## config.mk

```make
export PLATFORM = asap7
export DESIGN_NAME = spi_device_tx
export DESIGN_NICKNAME = d
export VERILOG_FILES = /design/src/rtl/spi_device_tx.sv
export SDC_FILE = /design/constraint.sdc
export NUM_CORES = 1
export LEC_CHECK = 0
export BUFFER_PORTS_ARGS = -buffer_cell BUFx4_ASAP7_75t_R
export CAP_MARGIN = 20
export CORE_MARGIN = 1
export CORE_UTILIZATION = 48
export CORNER = WC
export CTS_CLUSTER_SIZE = 16
export DETAILED_ROUTE_END_ITERATION = 7
export PLACE_DENSITY = 0.81
export SYNTH_ARGS = -nofsm -noshare
export SYNTH_HDL_FRONTEND = slang
export SYNTH_SLANG_ARGS = --single-unit
export TNS_END_PERCENT = 5
```

## constraint.sdc

```tcl
# times in ps, capacitances in fF
create_clock -name clk -period 370 [get_ports clk]
set_clock_uncertainty 15 [all_clocks]
set_input_delay 18.5 -clock clk [delete_from_list [all_inputs] [get_ports clk]]
set_output_delay 18.5 -clock clk [all_outputs]
set_load 5 [all_outputs]
```

## src/rtl/spi_device_tx.sv

```systemverilog
// Device-side SPI transmitter: shifts words out MSB-first on synchronised sclk_n rises while cs_n is low.
// Pin edge to to_host is 3 clk; tx_ready drops while the one-entry holding buffer is full.
`timescale 1ns/1ps
module spi_device_tx #(
  parameter int             WIDTH     = 8,
  parameter logic [WIDTH-1:0] IDLE_WORD = {WIDTH{1'b1}}
) (
  input  logic             clk,
  input  logic             rst_a,
  input  logic             ena,
  input  logic             sclk_n,
  input  logic             cs_n,
  output logic             to_host,
  input  logic [WIDTH-1:0] tx_data,
  input  logic             tx_valid,
  output logic             tx_ready,
  output logic             frame_done,
  output logic             frame_abort,
  output logic             underrun
);

  localparam int CW = (WIDTH > 1) ? $clog2(WIDTH) : 1;

  typedef enum logic {IDLE, SHIFT} state_t;

  state_t           state;
  logic             sck_meta, sck_sync, sck_prev;
  logic             cs_meta, cs_sync, cs_prev;
  logic [WIDTH-1:0] shift;
  logic [WIDTH-1:0] hold;
  logic             hold_full;
  logic [CW-1:0]    bit_cnt;

  logic             cs_fall, cs_rise, sck_rise;
  logic             last_bit;
  logic             load_req;
  logic [WIDTH-1:0] load_word;

  assign cs_fall  = cs_prev & ~cs_sync;
  assign cs_rise  = ~cs_prev & cs_sync;
  assign sck_rise = ~sck_prev & sck_sync;
  assign last_bit = (bit_cnt == CW'(WIDTH - 1));

  // cs_rise outranks a coincident sck_rise, so a word boundary never reloads on deselect.
  assign load_req  = ((state == IDLE) && cs_fall && ena) ||
                     ((state == SHIFT) && !cs_rise && sck_rise && last_bit);
  assign load_word = hold_full ? hold : IDLE_WORD;
  assign tx_ready  = ~hold_full;

  always_ff @(posedge clk) begin
    if (rst_a) begin
      state       <= IDLE;
      to_host     <= 1'b0;
      hold        <= '0;
      hold_full   <= 1'b0;
      shift       <= '0;
      bit_cnt     <= '0;
      frame_done  <= 1'b0;
      frame_abort <= 1'b0;
      underrun    <= 1'b0;
      sck_meta    <= 1'b1;
      sck_sync    <= 1'b1;
      sck_prev    <= 1'b1;
      cs_meta     <= 1'b1;
      cs_sync     <= 1'b1;
      cs_prev     <= 1'b1;
    end else begin
      sck_meta    <= sclk_n;
      sck_sync    <= sck_meta;
      sck_prev    <= sck_sync;
      cs_meta     <= cs_n;
      cs_sync     <= cs_meta;
      cs_prev     <= cs_sync;
      frame_done  <= 1'b0;
      frame_abort <= 1'b0;
      underrun    <= 1'b0;

      // Accept only into an empty buffer; a load from hold therefore never collides with it.
      if (tx_valid && !hold_full) begin
        hold      <= tx_data;
        hold_full <= 1'b1;
      end

      if (load_req) begin
        shift      <= load_word;
        to_host    <= load_word[WIDTH-1];
        bit_cnt    <= '0;
        state      <= SHIFT;
        frame_done <= (state == SHIFT);
        if (hold_full) hold_full <= 1'b0;
        else           underrun  <= 1'b1;
      end else begin
        case (state)
          IDLE: begin
            to_host <= 1'b0;
          end
          SHIFT: begin
            if (cs_rise) begin
              frame_abort <= (bit_cnt != '0);
              to_host     <= 1'b0;
              bit_cnt     <= '0;
              state       <= IDLE;
            end else if (sck_rise) begin
              shift   <= shift << 1;
              to_host <= shift[WIDTH-2];
              bit_cnt <= bit_cnt + CW'(1);
            end
          end
          default: state <= IDLE;
        endcase
      end
    end
  end

endmodule

```

==> impl_metrics.csv, run 1 <==
group,metric,value,unit
synth,synth_area_leader_cell,"DFFHQNx1",
placed_design,placed_cells,221,
global_route,grt_max_degree,18,
clocking,cts_root_buffer,"BUFx2",
final_layout,nets,215,
floorplan,rows,23,
clocking,cts_tree,"built",
detailed_routing,first_pass_iters,2,
hold_path,hold_path_startpoint,"tx_valid",
final_layout,antenna_cells,0,
floorplan,dieHeight,8.530,um
detailed_routing,drc,0,
clocking,cts.clk_slew.worst_paths,43,ps
clocking,cts.sinks,30,
sta,rsz0062_at_grt,"yes",
detailed_routing,wirelength,331,um
worst_setup_path,critical_path_buf_inv_count,1,
synth,ys_top_cells_by_area,"DFFHQNx1, NAND2x1, INVx1, OR3x1, OA211x2",
placed_design,numPortBuffers,18,
synth,synth_top_area_share,42.74,%
worst_setup_path,crit_path_max_fanout,6,
clocking,clockBufferDepth,2,
final_layout,fin_area,25.03,um^2
worst_setup_path,crit_path_cell_trace,"BUFx3, OR3x1, OAI22x1, AND2x4, AO32x1",
detailed_routing,num_vias,1389,
floorplan,dieArea,72.76,um^2
final_layout,nFillCells,192,
synth,syn_area,20.47,um^2
floorplan,boundaryPins,19,
detailed_routing,viasPerCell,5.601,
clocking,insertion_delay,75,ps
worst_setup_path,cp.required,408,ps
job,max-cap-violations,0,
clocking,numCtsBuffers,5,
placed_design,globalplace.congestion,0.5418,
sta,period_needed,364.9,ps
placed_design,dpl_worst_slack,-7.038,ps
worst_setup_path,end_kind,"register",
sta,finalHoldViolations,0,
final_layout,largestRegisters,"hold (8), shift (7), bit_cnt (3)",
sta,whs,4.232,ps
global_route,grt_pass1_vias,1339,
final_layout,largest_reg_flops,8,
floorplan,core,40.24,um^2
worst_setup_path,start_kind,"register",
worst_setup_path,slowest_stage,"DFFHQNx1",
worst_setup_path,criticalPathCategory,"register to register",
sta,relSlewSlack,63.64,%
power,p_leak,310.2,nW
worst_setup_path,reg2reg_from,"state$_SDFF_PP0_",
run_status,outcome,"finished, final reports clean",
synth,ys_seq_elements,30,
sta,setup-violations-final,0,
detailed_routing,ant_nets,0,
worst_setup_path,crit_family,"flip-flops",
worst_setup_path,cpPeakStageDelay,102,ps
synth,ys_seq_area_share,42.74,%
power,p_total,0.1478,mW
detailed_routing,wl_per_cell,1.335,um
synth,synth_cells,165,
final_layout,top_register,"hold",
final_layout,fin_util,62.21,%
global_route,grt.total_usage,6.153,%
worst_setup_path,cp.arrival,403,ps
worst_setup_path,critical_path.startpoint,"state$_SDFF_PP0_",
placed_design,dpl_cell_area,22.80,um^2
power,vdd_drop_max,2225,uV
power,powerDensity,5902,nW/um^2
synth,synth_nets,179,
sta,drv_slew,0,
synth,avgSynthCellArea,0.1241,um^2
detailed_routing,drt_first_iter_violations,15,
sta,setup_ws,5.077,ps
global_route,grt_pass1_wl,542,um
sta,finalCritPeriodShare,98.63,%
placed_design,post-dp-hpwl,241.7,um
sta,fmax,2.740,GHz
clocking,htreeDepth,2,
final_layout,drive_above_1_share,39.11,%
floorplan,initial_utilization,50.87,%
floorplan,fp.dieW,8.530,um
synth,synth.distinct_cells,23,
sta,tightest_slew,116.3,ps
hold_path,min_path_type,"input port to register",
global_route,grt-ovfl-total,0,
final_layout,finalNonFillerCells,248,
synth,ys_warn_count,1,
sta,finalSetupTns,0,ps
final_layout,syn_to_final_growth,22.30,%
==> layout by cell type (no fill, tap or decap), drive strengths merged <==
cell type and n:
BUF 58, INV 28, OA31 1, OAI22 1, AO221 1, OR4 2, OR3 13, AOI21 7
OR2 6, OA211 8, AND3 1, AND2 3, NOR2 3, OAI21 1, AOI211 1, AO21 5
OA21 2, AO32 7, NAND3 1, DFFHQN 30, NAND2 23
==> final cells by class <==
class	instances	area, um^2	share of cell area, %
clock buffer	8	0.7144	2.854
inverter	28	1.225	4.892
multi-input combinational	86	8.777	35.06
sequential	30	8.748	34.94
tap	46	1.341	5.358
timing repair buffer	50	4.228	16.89
==> worst min-delay path: stages <==
cell and delay (ps):
BUFx4 35, NAND2x2 39, AOI21x1 24
==> synthesized netlist by cell type (all sizes together) <==
cell type,number
DFFHQN,30
INV,28
NAND2,23
BUF,22
OR3,13
OA211,8
AO32,7
AOI21,7
OR2,6
AO21,5
AND2,3
NOR2,3
OR4,2
AND3,1
AO221,1
AOI211,1
NAND3,1
OA21,1
OA31,1
OAI21,1
OAI22,1
==> layer usage <==
layer | routed length [um] | GRT usage, % | vias to the layer above | share of wire, %
M2 | 126 | 12.05 | 719 | 38
M3 | 165 | 12.49 | 57 | 50
M5 | 9 | 2.108 | 0 | 2.7
M6 | 0 | 0 | 0 | 0
M1 | - | - | 597 | -
M7 | 0 | 0 | - | 0
M4 | 30 | 3.428 | 16 | 9.1
==> final timing paths <==
path | to | slack [ps] | depth (start not counted)
setup / recovery | shift[1]$_SDFFE_PP0P_ | 5 | 5
hold / removal | hold_full$_SDFF_PP0_ | 4 | 3
setup reg to reg | shift[1]$_SDFFE_PP0P_ | 5 | 5
hold reg to reg | sck_sync$_SDFF_PP1_ | 53 | 1
==> power by group <==
| part | internal [mW] | switching (mW) | total (mW) |
|---|---|---|---|
| logic | 0.0105 | 0.00929 | 0.0200 |
| registers | 0.0785 | 0.00196 | 0.0805 |
| clock network | 0.0222 | 0.0251 | 0.0473 |
==> what timing repair did <==
| action | CTS | global route |
|---|---|---|
| setup buffers | 2 | 1 |
| gates resized for setup | 2 | 1 |
| pin swaps | 2 | 9 |
| setup endpoints to repair | 8 | 12 |
| hold buffers | 14 | 1 |
| hold endpoints to repair | 17 | 3 |
| gates cloned | 0 | 1 |
==> kinds of logic after synthesis <==
group | synth area share, %
and+or+nand+nor | 22.72
buffers and inverters | 15.46
AOI/OAI and AO/OA | 19.09
DFF | 42.74
Note: power is estimated with default switching activity, not from simulation.
==> run 2, diff against run 1 <==
--- a/config.mk
+++ b/config.mk
@@ -12,6 +12,7 @@
 export CORNER = WC
 export CTS_CLUSTER_SIZE = 16
 export DETAILED_ROUTE_END_ITERATION = 7
+export GPL_TIMING_DRIVEN = 0
 export PLACE_DENSITY = 0.81
 export SYNTH_ARGS = -nofsm -noshare
 export SYNTH_HDL_FRONTEND = slang
==> run 2 against run 1 <==
The run now ends with negative setup slack unresolved. Clock power hardly changed. Utilization fell by 0.11 points. Critical endpoint is now shift[2]$_SDFFE_PP0P_. Combinational power is 3% higher. Die area stayed put. Cell count decreased by 2.0%.
==> impl_metrics.csv, run 2 (synthesized netlist as in run 1, its figures left out) <==
group,metric,value,unit
power,p_leak,318.3,nW
final_layout,syn_to_final_growth,22.08,%
floorplan,fp.dieW,8.530,um
sta,finalCritPeriodShare,104.1,%
sta,setup_ws,-15.15,ps
floorplan,boundaryPins,19,
detailed_routing,first_pass_iters,3,
power,vdd_drop_max,1909,uV
clocking,clockBufferDepth,2,
final_layout,fin_area,24.99,um^2
worst_setup_path,cp.arrival,442,ps
global_route,grt_pass1_wl,546,um
final_layout,antenna_cells,0,
worst_setup_path,reg2reg_from,"state$_SDFF_PP0_",
final_layout,drive_above_1_share,38.58,%
floorplan,initial_utilization,50.87,%
detailed_routing,drt_first_iter_violations,24,
detailed_routing,num_vias,1351,
global_route,grt-ovfl-total,0,
worst_setup_path,criticalPathCategory,"register to register",
detailed_routing,drc,0,
clocking,htreeDepth,2,
worst_setup_path,regToRegSetupSlack,-15,ps
detailed_routing,wl_per_cell,1.346,um
sta,rsz0062_at_grt,"yes",
sta,drv_slew,0,
hold_path,min_to,"hold[4]$_SDFFE_PP0P_",
worst_setup_path,crit_path_max_fanout,5,
worst_setup_path,cp.required,427,ps
worst_setup_path,r2r_cells,6,
sta,finalHoldViolations,0,
sta,setup-violations-final,7,
clocking,cts.clk_slew.worst_paths,44,ps
clocking,cts_root_buffer,"BUFx2",
sta,relSlewSlack,71.60,%
placed_design,globalplace.congestion,0.5082,
final_layout,top_register,"hold",
hold_path,min_path_type,"input port to register",
global_route,grt_pass1_vias,1350,
final_layout,finalNonFillerCells,243,
final_layout,final_cell_mix,"DFFHQNx1, INVx1, BUFx2",
detailed_routing,wirelength,327,um
power,p_total,0.1486,mW
final_layout,final_common_cell,"DFFHQNx1",
final_layout,largest_reg_flops,8,
floorplan,dieArea,72.76,um^2
placed_design,numPortBuffers,18,
clocking,cts_tree,"built",
job,max-cap-violations,0,
clocking,insertion_delay,74,ps
sta,period_needed,385.2,ps
global_route,grt_max_degree,11,
detailed_routing,ant_nets,0,
run_status,violations,"negative setup slack",
power,powerDensity,5947,nW/um^2
global_route,grt.total_usage,6.079,%
floorplan,dieHeight,8.530,um
run_status,outcome,"finished with violations",
detailed_routing,viasPerCell,5.560,
clocking,cts.sinks,30,
placed_design,placed_cells,229,
hold_path,hold_depth,3,
sta,fmax,2.596,GHz
worst_setup_path,end_kind,"register",
hold_path,hold_path_startpoint,"tx_data[4]",
sta,tightest_slew,90.87,ps
final_layout,nets,210,
floorplan,rows,23,
worst_setup_path,r2r_end,"shift[2]$_SDFFE_PP0P_",
clocking,numCtsBuffers,5,
sta,whs,12.15,ps
final_layout,largestRegisters,"hold (8), shift (7), bit_cnt (3)",
worst_setup_path,start_kind,"register",
placed_design,dpl_cell_area,23.82,um^2
floorplan,core,40.24,um^2
placed_design,post-dp-hpwl,241,um
[run 2: layout make-up]
cell class	count	area (um^2)
buffer	15	1.385
clock buffer	8	0.7144
fill	200	15.25
inverter	28	1.239
multi-input combinational	86	8.777
sequential	30	8.748
tap	46	1.341
timing repair buffer	30	2.785
[run 2: worst max path at each step]
stage / start / slack (ps) / end
after floorplan: sck_prev$_SDFF_PP1_ / -20 / shift[2]$_SDFFE_PP0P_
after global placement: sck_prev$_SDFF_PP1_ / -32 / shift[4]$_SDFFE_PP0P_
after detailed placement: sck_prev$_SDFF_PP1_ / -36 / shift[4]$_SDFFE_PP0P_
after CTS: state$_SDFF_PP0_ / -15 / shift[2]$_SDFFE_PP0P_
after global routing: state$_SDFF_PP0_ / -24 / shift[3]$_SDFFE_PP0P_
final: state$_SDFF_PP0_ / -15 / shift[2]$_SDFFE_PP0P_
[run 2: stage by stage]
stage	utilization, %	setup slack, ps	setup TNS (ps)
floorplan	-	-19.64	-191.2
global placement	59.20	-32.42	-258.9
detailed placement	59.20	-36.46	-290.6
CTS	62.10	-15.26	-73.21
global route	62.10	-23.95	-183.1
finish	62.10	-15.15	-72.09
[run 2: layer usage]
| layer | track usage, % | vias up | wire length, um |
|---|---|---|---|
| M7 | 0 | - | 0 |
| M6 | 0 | 0 | 0 |
| M5 | 1.984 | 0 | 9 |
| M4 | 3.073 | 13 | 27 |
| M3 | 12.59 | 60 | 170 |
| M2 | 11.99 | 691 | 120 |
| M1 | - | 587 | - |
[run 2: report_power, final]
part | switching (mW) | leakage [nW] | internal [mW] | total (mW)
logic | 0.00927 | 225 | 0.0111 | 0.0206
registers | 0.00207 | 83.2 | 0.0785 | 0.0806
clock network | 0.0252 | 10.4 | 0.0222 | 0.0474
total | 0.0365 | 318 | 0.112 | 0.149
[run 2: critical path, stage by stage, from the launching register on]
cell and delay [ps]:
DFFHQNx1 88, BUFx6f 36, OR4x1 62, OA21x2 54, BUFx3 37, OR3x1 45, AO32x1 45
[run 2: repair_timing]
| action | in CTS | in global routing |
|---|---|---|
| hold endpoints to repair | 10 | 0 |
| endpoints found under the setup margin | 13 | 14 |
| pin swaps | 10 | 3 |
| setup buffers | 6 | 0 |
| hold buffers | 5 | 0 |
| cloned | 2 | 0 |
| resized for setup | 3 | 0 |
==> run 3, diff against run 2 <==
--- a/config.mk
+++ b/config.mk
@@ -8,12 +8,12 @@
 export BUFFER_PORTS_ARGS = -buffer_cell BUFx4_ASAP7_75t_R
 export CAP_MARGIN = 20
 export CORE_MARGIN = 1
-export CORE_UTILIZATION = 48
+export CORE_UTILIZATION = 60
 export CORNER = WC
 export CTS_CLUSTER_SIZE = 16
 export DETAILED_ROUTE_END_ITERATION = 7
 export GPL_TIMING_DRIVEN = 0
-export PLACE_DENSITY = 0.81
+export PLACE_DENSITY = 0.92
 export SYNTH_ARGS = -nofsm -noshare
 export SYNTH_HDL_FRONTEND = slang
 export SYNTH_SLANG_ARGS = --single-unit
==> constraint.sdc (replaced) <==
# times in ps, capacitances in fF
create_clock -name clk -period 470 [get_ports clk]
set_clock_uncertainty 15 [all_clocks]
set_input_delay 23.5 -clock clk [delete_from_list [all_inputs] [get_ports clk]]
set_output_delay 23.5 -clock clk [all_outputs]
set_load 5 [all_outputs]
==> run 3 against run 2 <==
The flow now finishes without violations. Cell count fell by 2.1%. Clock power fell by 29%. Critical path depth rose by 2. Largest cell class is now flip-flops and latches. Critical path type unchanged. Non-clock buffer count did not move. Die area fell by 16%. First-iteration DRC count fell by 13%. Final area fell by 1.9%. Combinational power fell by 24%. Largest power group unchanged.
==> impl_metrics.csv, run 3 (synthesized netlist as in run 1, its figures left out) <==
group,metric,value,unit
worst_setup_path,r2r_cells,8,
floorplan,boundaryPins,19,
global_route,grt-ovfl-total,0,
placed_design,numPortBuffers,18,
clocking,cts_tree,"built",
clocking,htreeDepth,2,
floorplan,dieHeight,7.840,um
placed_design,post-dp-hpwl,241.3,um
floorplan,dieArea,61.47,um^2
sta,drv_slew,0,
clocking,numCtsBuffers,5,
detailed_routing,viasPerCell,5.559,
global_route,m2_usage,14.12,%
floorplan,initial_utilization,62.48,%
final_layout,drive_above_1_share,36.73,%
final_layout,antenna_cells,0,
worst_setup_path,regToRegSetupSlack,46,ps
final_layout,syn_to_final_growth,19.80,%
global_route,grt_pass1_vias,1385,
worst_setup_path,slowest_stage,"DFFHQNx1",
detailed_routing,ant_nets,0,
sta,fmax,2.357,GHz
sta,finalSetupTns,0,ps
worst_setup_path,reg2reg_from,"cs_sync$_SDFF_PP1_",
placed_design,globalplace.congestion,0.5354,
final_layout,largest_reg_flops,8,
sta,relSlewSlack,59.52,%
global_route,grt_max_degree,11,
placed_design,dpl_cell_area,23.53,um^2
clocking,cts.sinks,30,
final_layout,fin_area,24.52,um^2
detailed_routing,wirelength,307,um
detailed_routing,first_pass_iters,2,
global_route,grt.total_usage,7.021,%
power,p_leak,318.5,nW
worst_setup_path,r2r_end,"shift[4]$_SDFFE_PP0P_",
hold_path,min_path_type,"input port to register",
sta,tightest_slew,129.5,ps
worst_setup_path,end_kind,"register",
final_layout,top_register,"hold",
floorplan,core,32.76,um^2
final_layout,nets,209,
detailed_routing,drt_first_iter_violations,21,
power,vdd_drop_max,3699,uV
clocking,clockBufferDepth,2,
floorplan,rows,21,
sta,period_needed,424.2,ps
worst_setup_path,cp_common_cell,"BUFx6f",
sta,finalCritPeriodShare,90.26,%
global_route,m3_usage,14.41,%
power,powerDensity,4593,nW/um^2
worst_setup_path,cp.required,510,ps
final_layout,final_cell_mix,"DFFHQNx1, INVx1, NAND2x1",
detailed_routing,wl_per_cell,1.290,um
worst_setup_path,cp.arrival,464,ps
worst_setup_path,start_kind,"register",
sta,finalHoldViolations,0,
run_status,outcome,"finished, final reports clean",
worst_setup_path,cpPeakStageDelay,107,ps
sta,setup-violations-final,0,
worst_setup_path,endpoint,"shift[4]$_SDFFE_PP0P_",
global_route,busiest_layer,"M3",
clocking,insertion_delay,76,ps
clocking,cts.clk_slew.worst_paths,49,ps
detailed_routing,drc,0,
worst_setup_path,crit_path_max_fanout,10,
sta,rsz0062_at_grt,"no",
global_route,gr-usage-m4,4.306,%
job,max-cap-violations,0,
worst_setup_path,crit_path_cell_trace,"INVx1, AO21x1, OA21x2, BUFx6f, BUFx6f, NAND2x1, AO32x1, BUFx3",
final_layout,largestRegisters,"hold (8), shift (7), bit_cnt (3)",
global_route,grt_pass1_wl,546,um
worst_setup_path,critical_path.startpoint,"cs_sync$_SDFF_PP1_",
clocking,cts_setup_buffers,0,
clocking,cts_root_buffer,"BUFx2",
floorplan,fp.dieW,7.840,um
worst_setup_path,criticalPathCategory,"register to register",
final_layout,final_common_cell,"DFFHQNx1",
detailed_routing,num_vias,1323,
-- run 3: how the worst min path moves through the flow --
stage	startpoint	to	slack (ps)	cells after the start
after floorplan	cs_n	cs_meta$_SDFF_PP1_	25	1
after global placement	sck_meta$_SDFF_PP1_	sck_sync$_SDFF_PP1_	52	1
after detailed placement	sck_meta$_SDFF_PP1_	sck_sync$_SDFF_PP1_	54	1
after CTS	rst_a	state$_SDFF_PP0_	0.3	3
after global routing	ena	state$_SDFF_PP0_	8	4
final	ena	state$_SDFF_PP0_	11	4
-- run 3: routing by layer --
metal / wire length, um / up-vias
M5: 9 / 0
M2: 116 / 678
M4: 27 / 12
M3: 153 / 50
M7: 0 / -
M6: 0 / 0
M1: - / 583
-- run 3: timing repair --
item	4_1_cts	5_1_grt
resized for setup	0	0
hold buffers	4	1
hold endpoints to repair	2	3
-- run 3: critical path, delay by kind of cell (launching register included) --
family	cells	cell delay [ps]
AOI/OAI and AO/OA	3	118
buffers and inverters	4	144
DFF	1	107
and+or+nand+nor	1	18
-- run 3: per-stage QoR --
stage / setup slack, ps / cells / util, % / power (mW) / hold slack [ps]
after CTS: 47.87 / 237 / 74.63 / 0.1129 / 0.3190
final: 45.78 / 238 / 74.86 / 0.1126 / 10.98
after floorplan: 54.66 / 165 / - / 0.07702 / 24.86
after global routing: 29.79 / 238 / 74.86 / 0.1164 / 8.257
after global placement: 61.53 / 225 / 71.83 / 0.08071 / 52.40
after detailed placement: 54.67 / 225 / 71.83 / 0.08107 / 54.01
-- run 3: layout make-up --
| type | instances | area, um^2 |
|---|---|---|
| buffer | 22 | 1.939 |
| clock buffer | 6 | 0.4811 |
| clock inverter | 2 | 0.1458 |
| fill | 155 | 8.238 |
| inverter | 28 | 1.225 |
| multi-input combinational | 85 | 8.558 |
| sequential | 30 | 8.748 |
| tap | 42 | 1.225 |
| timing repair buffer | 23 | 2.202 |
-- run 3: report_power, final --
group | internal [mW] | total [mW] | leakage (nW) | switching (mW)
clock | 0.0129 | 0.0335 | 8.72 | 0.0205
combinational | 0.00841 | 0.0156 | 227 | 0.00700
sequential | 0.0617 | 0.0635 | 83.2 | 0.00172
total | 0.0831 | 0.113 | 318 | 0.0293
